### src/rtl/button_pkg.sv
// Shared types and constants for the button event capture front-end.
package button_pkg;

  typedef enum logic [1:0] {RELEASED, PRESSED, REPEAT} btn_state_t;

  localparam int DEF_N_BUTTONS       = 4;
  localparam int DEF_DEBOUNCE_CYCLES = 1_000_000;
  localparam int DEF_HOLD_CYCLES     = 25_000_000;
  localparam int DEF_REPEAT_CYCLES   = 5_000_000;

  // One counter width serves debounce, hold and repeat so every counter reaches its terminal value.
  function automatic int cnt_width(input int a, input int b, input int c);
    int m;
    m = a;
    if (b > m) m = b;
    if (c > m) m = c;
    return $clog2(m) + 1;
  endfunction

endpackage

### src/rtl/button_channel.sv
// One button: synchroniser, debounce/hold counters, state machine, press pulse and sticky event bit.
module button_channel
  import button_pkg::*;
#(
  parameter int DEBOUNCE_CYCLES = DEF_DEBOUNCE_CYCLES,
  parameter int HOLD_CYCLES     = DEF_HOLD_CYCLES,
  parameter int REPEAT_CYCLES   = DEF_REPEAT_CYCLES
) (
  input  logic clk,
  input  logic reset_n,
  input  logic button_n_i,
  input  logic repeat_en_i,
  input  logic event_clr_i,
  output logic pressed_o,
  output logic press_pulse_o,
  output logic event_o
);

  localparam int CW = cnt_width(DEBOUNCE_CYCLES, HOLD_CYCLES, REPEAT_CYCLES);
  localparam logic [CW-1:0] DB_LAST   = CW'(DEBOUNCE_CYCLES - 1);
  localparam logic [CW-1:0] HOLD_LAST = CW'(HOLD_CYCLES - 1);
  localparam logic [CW-1:0] REP_LAST  = CW'(REPEAT_CYCLES - 1);

  logic          sync1_q, sync2_q;
  btn_state_t    state_q, state_d;
  logic [CW-1:0] db_q, db_d, hold_q, hold_d;
  logic          pulse_q, pulse_d, pressed_q, pressed_d, ev_q, ev_d;
  logic          smp_pressed;

  assign smp_pressed = ~sync2_q;

  always_comb begin
    state_d = state_q;
    db_d    = db_q;
    hold_d  = hold_q;
    pulse_d = 1'b0;
    case (state_q)
      RELEASED: begin
        hold_d = '0;
        if (!smp_pressed) db_d = '0;
        else if (db_q == DB_LAST) begin
          db_d    = '0;
          state_d = PRESSED;
          pulse_d = 1'b1;
        end else db_d = db_q + 1'b1;
      end
      default: begin
        if (state_q == PRESSED) begin
          // Without repeat_en the hold count parks at its last value.
          if (hold_q == HOLD_LAST) begin
            if (repeat_en_i) begin
              pulse_d = 1'b1;
              state_d = REPEAT;
              hold_d  = '0;
            end
          end else hold_d = hold_q + 1'b1;
        end else begin
          if (hold_q == REP_LAST) begin
            hold_d  = '0;
            pulse_d = repeat_en_i;
          end else hold_d = hold_q + 1'b1;
        end
        // Accepted release wins over a coincident repeat pulse.
        if (smp_pressed) db_d = '0;
        else if (db_q == DB_LAST) begin
          db_d    = '0;
          hold_d  = '0;
          state_d = RELEASED;
          pulse_d = 1'b0;
        end else db_d = db_q + 1'b1;
      end
    endcase
    pressed_d = (state_d != RELEASED);
    ev_d      = pulse_q ? 1'b1 : (event_clr_i ? 1'b0 : ev_q);
  end

  always_ff @(posedge clk or negedge reset_n) begin
    if (!reset_n) begin
      sync1_q   <= 1'b1;
      sync2_q   <= 1'b1;
      state_q   <= RELEASED;
      db_q      <= '0;
      hold_q    <= '0;
      pulse_q   <= 1'b0;
      pressed_q <= 1'b0;
      ev_q      <= 1'b0;
    end else begin
      sync1_q   <= button_n_i;
      sync2_q   <= sync1_q;
      state_q   <= state_d;
      db_q      <= db_d;
      hold_q    <= hold_d;
      pulse_q   <= pulse_d;
      pressed_q <= pressed_d;
      ev_q      <= ev_d;
    end
  end

  assign pressed_o     = pressed_q;
  assign press_pulse_o = pulse_q;
  assign event_o       = ev_q;

endmodule

### src/rtl/button_event_capture.sv
// Array of independent button channels in front of the inputs PIO.
module button_event_capture
  import button_pkg::*;
#(
  parameter int N_BUTTONS       = DEF_N_BUTTONS,
  parameter int DEBOUNCE_CYCLES = DEF_DEBOUNCE_CYCLES,
  parameter int HOLD_CYCLES     = DEF_HOLD_CYCLES,
  parameter int REPEAT_CYCLES   = DEF_REPEAT_CYCLES
) (
  input  logic                 clk,
  input  logic                 reset_n,
  input  logic [N_BUTTONS-1:0] buttons_n,
  input  logic                 repeat_en,
  input  logic [N_BUTTONS-1:0] events_clr,
  output logic [N_BUTTONS-1:0] pressed,
  output logic [N_BUTTONS-1:0] press_pulse,
  output logic [N_BUTTONS-1:0] events
);

  for (genvar i = 0; i < N_BUTTONS; i++) begin : g_ch
    button_channel #(
      .DEBOUNCE_CYCLES(DEBOUNCE_CYCLES),
      .HOLD_CYCLES    (HOLD_CYCLES),
      .REPEAT_CYCLES  (REPEAT_CYCLES)
    ) u_ch (
      .clk          (clk),
      .reset_n      (reset_n),
      .button_n_i   (buttons_n[i]),
      .repeat_en_i  (repeat_en),
      .event_clr_i  (events_clr[i]),
      .pressed_o    (pressed[i]),
      .press_pulse_o(press_pulse[i]),
      .event_o      (events[i])
    );
  end

endmodule
### config.mk
export PLATFORM = asap7
export DESIGN_NAME = button_event_capture
export DESIGN_NICKNAME = d
export VERILOG_FILES = /design/src/rtl/button_pkg.sv /design/src/rtl/button_channel.sv /design/src/rtl/button_event_capture.sv
export SDC_FILE = /design/constraint.sdc
export NUM_CORES = 1
export LEC_CHECK = 0
export BUFFER_PORTS_ARGS = -buffer_cell BUFx2_ASAP7_75t_R
export CORE_ASPECT_RATIO = 0.5
export CORE_MARGIN = 1.5
export CORE_UTILIZATION = 55
export CORNER = BC
export CTS_CLUSTER_DIAMETER = 25
export DETAILED_ROUTE_END_ITERATION = 7
export PLACE_DENSITY = 0.73
export SKIP_CTS_REPAIR_TIMING = 1
export SYNTH_ARGS = -nofsm -noshare
export SYNTH_HDL_FRONTEND = slang
export SYNTH_HIERARCHICAL = 1
export SYNTH_MINIMUM_KEEP_SIZE = 0
export SYNTH_SLANG_ARGS = --single-unit
### constraint.sdc
# times in ps, capacitances in fF
create_clock -name clk -period 319 [get_ports clk]
set_input_delay 63.8 -clock clk [delete_from_list [all_inputs] [get_ports clk]]
set_output_delay 63.8 -clock clk [all_outputs]
set_load 1 [all_outputs]
==> metrics.txt, run 1 <==
maximum vdd ir drop=4.05 mV; total negative slack=0 ps; critical path class=flip-flop to flip-flop; FMAX=3480 MHz; vias per inst=7.64; area grow syn2layout=9.92%; post-synthesis sequential area ratio=0.494; final worst path period share=0.901; Slew HR=0.250; flop-to-flop setup slack=32 ps; Pre-antenna DRT Iters=4; worst-skew pair later-pin latency=64 ps; final worst slack=31.7 ps; commonest cells in the netlist=236 x DFFASRHQNx1, 149 x AND3x1, 101 x NAND2x1; DIE WIDTH=28.7 um; slowest CP cell=DFFASRHQNx1; I/O pins=23; outcome=finished clean; top_reg_cell synth=DFFASRHQNx1; gr ovfl total=0; clock buffer depth=3; H-tree depth=1; min cycle time layout=287 ps; Top cell by count, worst path=OR5x1; CP Launch Point=g_ch[1].u_ch/db_q[0]; Clk Tree Root Cell=BUFx8; Port-buffer cells=22; mapped cell area=181 um^2; Hold Path Origin=events_clr[1]; Pwr Total=1.47 mW; clk sinks=236; Buf/Inv on CP=0; Setup Skew=6.94 ps; Warnings, synthesis=36; CP max stage delay=55 ps; cells along the critical path=OR5x1 > OR5x1 > OR5x2 > AND2x4 > AO32x1 > OA211x2; top cell type by total area after synthesis=DFFASRHQNx1; M3 global-route usage=0.169; Power per Cell Area=7380 nW/um^2; first-pass GRT wire length=5140 um; CTS tree=done; count of pins over their slew limit=0; Post-Route WL=3130 um; Die ar.=454 um^2; area of the multi-input gates=84.3 um^2; core area=325 um^2; FF+latch area=89.5 um^2; clock slew at reported path FFs=17 ps; Placer Congestion=0.564; CTS Buf Count=13; mean post-synth cell area=0.152 um^2; count leader, synth=DFFASRHQNx1; GR peak layer=M2; Fillers=1701; largest net degree at the start of global routing=70; pre-CTS setup slack=38.7 ps; max-cap viol count=0; Leak=91.8 nW; number of cells after detailed placement=1543; CP top delay family=simple AND/OR/NAND/NOR gates; Crit path arrival time=343 ps; Worst Max-Slew Pin Slew=240 ps; Chip Height=15.8 um; Crit. End Element=flip-flop; M2 Use GR=0.207; Worst Setup Start Kind=flip-flop; routed wire length per instance=1.99 um; crit-path max FO=13; share of cells above drive strength 1=0.207; row count=47; post-synth top area share=0.494; post-synthesis register bit count=236; M4 global-route usage=0.0149; post-synth cell types=35; Post-DRT Antenna Nets=0; Synth area leaders=DFFASRHQNx1 49%, AND3x1 7.2%, NAND2x1 4.9%, XOR2x2 4.6%, OR3x1 4.3%; vias post-DR=12000; hpwl dp=2230 um; initial core utilization=0.557; Initial DRC Count=337; Layout Cells excl Fill=1568; fin nets=1455; Hold Path Class=input port to flip-flop; vias in the first global route=10700; Fin. Hold Viols=0; ys async rst share=1.00; GRT Util Overall=0.0821; final setup vio count=0; post-synthesis cell count=1196; FF-to-FF Start=g_ch[1].u_ch/db_q[0]; Residual DRC=0; critical path data required time=375 ps; n_diodes=0; RSZ-0062 raised after global routing=false
==> final cells by class <==
cell class                      instances  share of cell area
Sequential cell                       236               0.449
Multi-Input combinational cell        832               0.423
Tie cell                              236              0.0518
Clock buffer                           16              0.0198
Inverter                               83              0.0182
Tap cell                              118              0.0173
Timing Repair Buffer                   42              0.0171
Clock inverter                          5             0.00337
==> final timing paths <==
path,end,depth (start not counted)
worst max-delay path,g_ch[1].u_ch/hold_q[13],6
worst min-delay path,g_ch[1].u_ch/event_o,2
worst max register to register,g_ch[1].u_ch/hold_q[13],6
worst min register to register,g_ch[3].u_ch/sync2_q,1
max in group asynchronous,g_ch[0].u_ch/db_q[12],2
min in group asynchronous,g_ch[2].u_ch/db_q[7],1
==> power breakdown <==
group / total [mW] / switching, mW / leakage (nW) / internal [mW]
Sequential: 0.638 / 0.00784 / 23.8 / 0.630
Clock: 0.746 / 0.392 / 4.25 / 0.354
Combinational: 0.0860 / 0.0657 / 63.7 / 0.0202
Total: 1.47 / 0.466 / 91.8 / 1.00
==> through the flow <==
step	utilization	hold slack [ps]	instance area, um^2
CTS	0.611	-2.58	199
floorplan	-	30.8	191
detailed placement	0.597	32.0	194
global placement	0.597	30.9	194
global route	0.612	0.757	199
finish	0.612	5.91	199
==> worst register-to-register path, stage delays in order, from the launching register on <==
cell and delay [ps]:
DFFASRHQNx1 55, OR5x1 40, OR5x1 35, OR5x2 47, AND2x4 26, AO32x1 40
OA211x2 39
==> cell usage in the layout (no fill, tap or decap), types with 3 or more instances in the layout <==
cell type / instances
OR4x1: 44
AO22x1: 6
BUFx16f: 10
BUFx8: 3
AOI21x1: 4
TIEHIx1: 236
OAI21x1: 56
BUFx3: 15
AND3x1: 149
OA21x2: 32
BUFx2: 28
AO32x1: 6
AND4x1: 39
XNOR2x2: 11
NAND2x1: 101
OA211x2: 10
AND2x2: 56
OR2x2: 62
OR3x1: 90
OR5x1: 20
NOR2x1: 36
OR5x2: 4
DFFASRHQNx1: 236
NAND3x1: 7
AND2x4: 3
AOI211x1: 3
XOR2x2: 52
INVx1: 83
AND5x1: 18
AO21x1: 13
==> state kept, by name, summed over array words and instances (netlist names) <==
register	cells
g_ch.u_ch/sync2_q	4
g_ch.u_ch/state_q	8
g_ch.u_ch/event_o	4
g_ch.u_ch/pressed_o	4
g_ch.u_ch/hold_q	104
g_ch.u_ch/sync1_q	4
g_ch.u_ch/db_q	104
g_ch.u_ch/press_pulse_o	4
==> routing by layer <==
layer | vias up | routed length [um] | part of all wire
M7 | - | 0 | 0
M6 | 0 | 0 | 0
M5 | 0 | 41 | 0.013
M4 | 37 | 271 | 0.087
M3 | 667 | 1570 | 0.50
M2 | 6845 | 1240 | 0.40
M1 | 4438 | - | -
==> kinds of logic (layout without fill, tap and decap cells) <==
family / Yosys count / in the layout / share of synthesized area
AND/OR/NAND/NOR: 636 / 636 / 0.326
flip-flops: 236 / 236 / 0.494
AO/OA/AOI/OAI: 133 / 133 / 0.0837
buffers and inverters: 124 / 146 / 0.0401
XOR/XNOR: 63 / 63 / 0.0558
other: 4 / 236 / 0.000965
(Power assumes the default switching activity.)
==> run 2: changes to the inputs <==
--- a/config.mk
+++ b/config.mk
@@ -10,6 +10,7 @@
 export CORE_MARGIN = 1.5
 export CORE_UTILIZATION = 55
 export CORNER = BC
+export CTS_BUF_LIST = BUFx8_ASAP7_75t_R BUFx16f_ASAP7_75t_R
 export CTS_CLUSTER_DIAMETER = 25
 export DETAILED_ROUTE_END_ITERATION = 7
 export PLACE_DENSITY = 0.73
==> run 2 against run 1 <==
Compared with the run above:
- non-clock buffer count stayed put
- clock power is 2% lower
- utilization hardly changed
- critical path depth stayed put
- combinational power hardly changed
- worst hold slack worse by 1.4 ps
- sequential share of layout area hardly changed
- count of clock-buffer cells in the layout is 3 lower
- total power is 0.81% lower
==> metrics.txt, run 2 (same netlist as run 1, synthesis figures left out) <==
Hold Path Class=input port to flip-flop; Post-DRT Antenna Nets=0; final worst path period share=0.901; Worst Setup Start Kind=flip-flop; maximum vdd ir drop=4.02 mV; Pwr Total=1.46 mW; Port-buffer cells=22; CP top delay family=simple AND/OR/NAND/NOR gates; initial core utilization=0.557; Crit. End Element=flip-flop; crit-path max FO=13; Top cell by count, worst path=OR5x1; Power per Cell Area=7320 nW/um^2; DIE WIDTH=28.7 um; Chip Height=15.8 um; Post-Route WL=3120 um; largest net degree at the start of global routing=70; Fin. Hold Viols=0; Residual DRC=0; outcome=finished clean; I/O pins=23; core area=325 um^2; critical path data required time=375 ps; Crit path arrival time=343 ps; final setup vio count=0; Clk Tree Root Cell=BUFx8; cells along the critical path=OR5x1 > OR5x1 > OR5x2 > AND2x4 > AO32x1 > OA211x2; Pre-antenna DRT Iters=3; vias per inst=7.66; max-cap viol count=0; vias post-DR=12000; H-tree depth=1; routed wire length per instance=1.99 um; CP Launch Point=g_ch[1].u_ch/db_q[0]; fin nets=1455; gr ovfl total=0; Slew HR=0.293; clock slew at reported path FFs=16 ps; CTS Buf Count=13; RSZ-0062 raised after global routing=false; Initial DRC Count=352; Leak=91.7 nW; first-pass GRT wire length=5140 um; Largest regs=g_ch.u_ch/db_q x104, g_ch.u_ch/hold_q x104, g_ch.u_ch/state_q x8; area grow syn2layout=9.87%; Worst Max-Slew Pin Slew=226 ps; Die ar.=454 um^2; Setup Skew=7.20 ps; share of cells above drive strength 1=0.205; Placer Congestion=0.564; count of pins over their slew limit=0; Hold Path Origin=events_clr[0]; FMAX=3480 MHz; worst-skew pair later-pin latency=63 ps; FF-to-FF Start=g_ch[1].u_ch/db_q[0]; row count=47; CTS tree=done; clock buffer depth=3; hpwl dp=2230 um; GRT Util Overall=0.0820; clk sinks=236; min cycle time layout=287 ps; vias in the first global route=10700; Buf/Inv on CP=0; most frequent cells in the layout=236 x DFFASRHQNx1, 236 x TIEHIx1, 149 x AND3x1; total negative slack=0 ps; CP max stage delay=55 ps; slowest CP cell=DFFASRHQNx1; critical path class=flip-flop to flip-flop; n_diodes=0
run 2: cell count changes in the layout (fill, tap and decap cells not counted):
cell and delta:
BUFx2 -3, INVx1 +3
run 2: per-layer routing:
layer / wire length (um) / track usage / vias up
M7: 0 / 0 / -
M5: 42 / 0.00868 / 0
M6: 0 / 0 / 0
M3: 1570 / 0.169 / 660
M2: 1240 / 0.207 / 6874
M1: - / - / 4438
M4: 262 / 0.0149 / 37
run 2: final cells by class:
| class | instances | area (um^2) |
|---|---|---|
| Fill cell | 1703 | 126 |
| Sequential cell | 236 | 89.5 |
| Multi-Input combinational cell | 832 | 84.3 |
| Tie cell | 236 | 10.3 |
| Clock buffer | 13 | 3.73 |
| Inverter | 83 | 3.63 |
| Tap cell | 118 | 3.44 |
| Timing Repair Buffer | 42 | 3.40 |
| Clock inverter | 8 | 0.802 |
run 2: per-stage QoR:
| step | instances | area (um^2) | setup WS (ps) | hold slack [ps] | util |
|---|---|---|---|---|---|
| after CTS | 1564 | 199 | 34.3 | -2.63 | 0.611 |
| after floorplan | 1428 | 191 | 48.6 | 30.8 | - |
| after global placement | 1543 | 194 | 42.9 | 30.9 | 0.597 |
| final | 1568 | 199 | 31.7 | 4.50 | 0.612 |
| after global routing | 1568 | 199 | 26.6 | 0.489 | 0.612 |
| after detailed placement | 1543 | 194 | 38.7 | 32.0 | 0.597 |
run 2: final timing paths:
| check | slack, ps | cells past startpoint | to |
|---|---|---|---|
| setup / recovery | 32 | 6 | g_ch[1].u_ch/hold_q[13] |
| hold reg to reg | 27 | 1 | g_ch[3].u_ch/sync2_q |
| setup reg to reg | 32 | 6 | g_ch[1].u_ch/hold_q[13] |
| max in group asynchronous | 187 | 2 | g_ch[0].u_ch/db_q[12] |
| hold / removal | 4 | 2 | g_ch[0].u_ch/event_o |
| min in group asynchronous | 10 | 1 | g_ch[2].u_ch/db_q[7] |
run 2: worst reg2reg max path, stage by stage, from the launching register on:
cell	delay [ps]
DFFASRHQNx1	55
OR5x1	40
OR5x1	35
OR5x2	47
AND2x4	26
AO32x1	40
OA211x2	40
run 2: where the power goes:
group | leakage (nW) | switching [mW] | internal (mW)
clock network | 4.17 | 0.390 | 0.344
registers | 23.8 | 0.00779 | 0.630
logic | 63.7 | 0.0658 | 0.0202
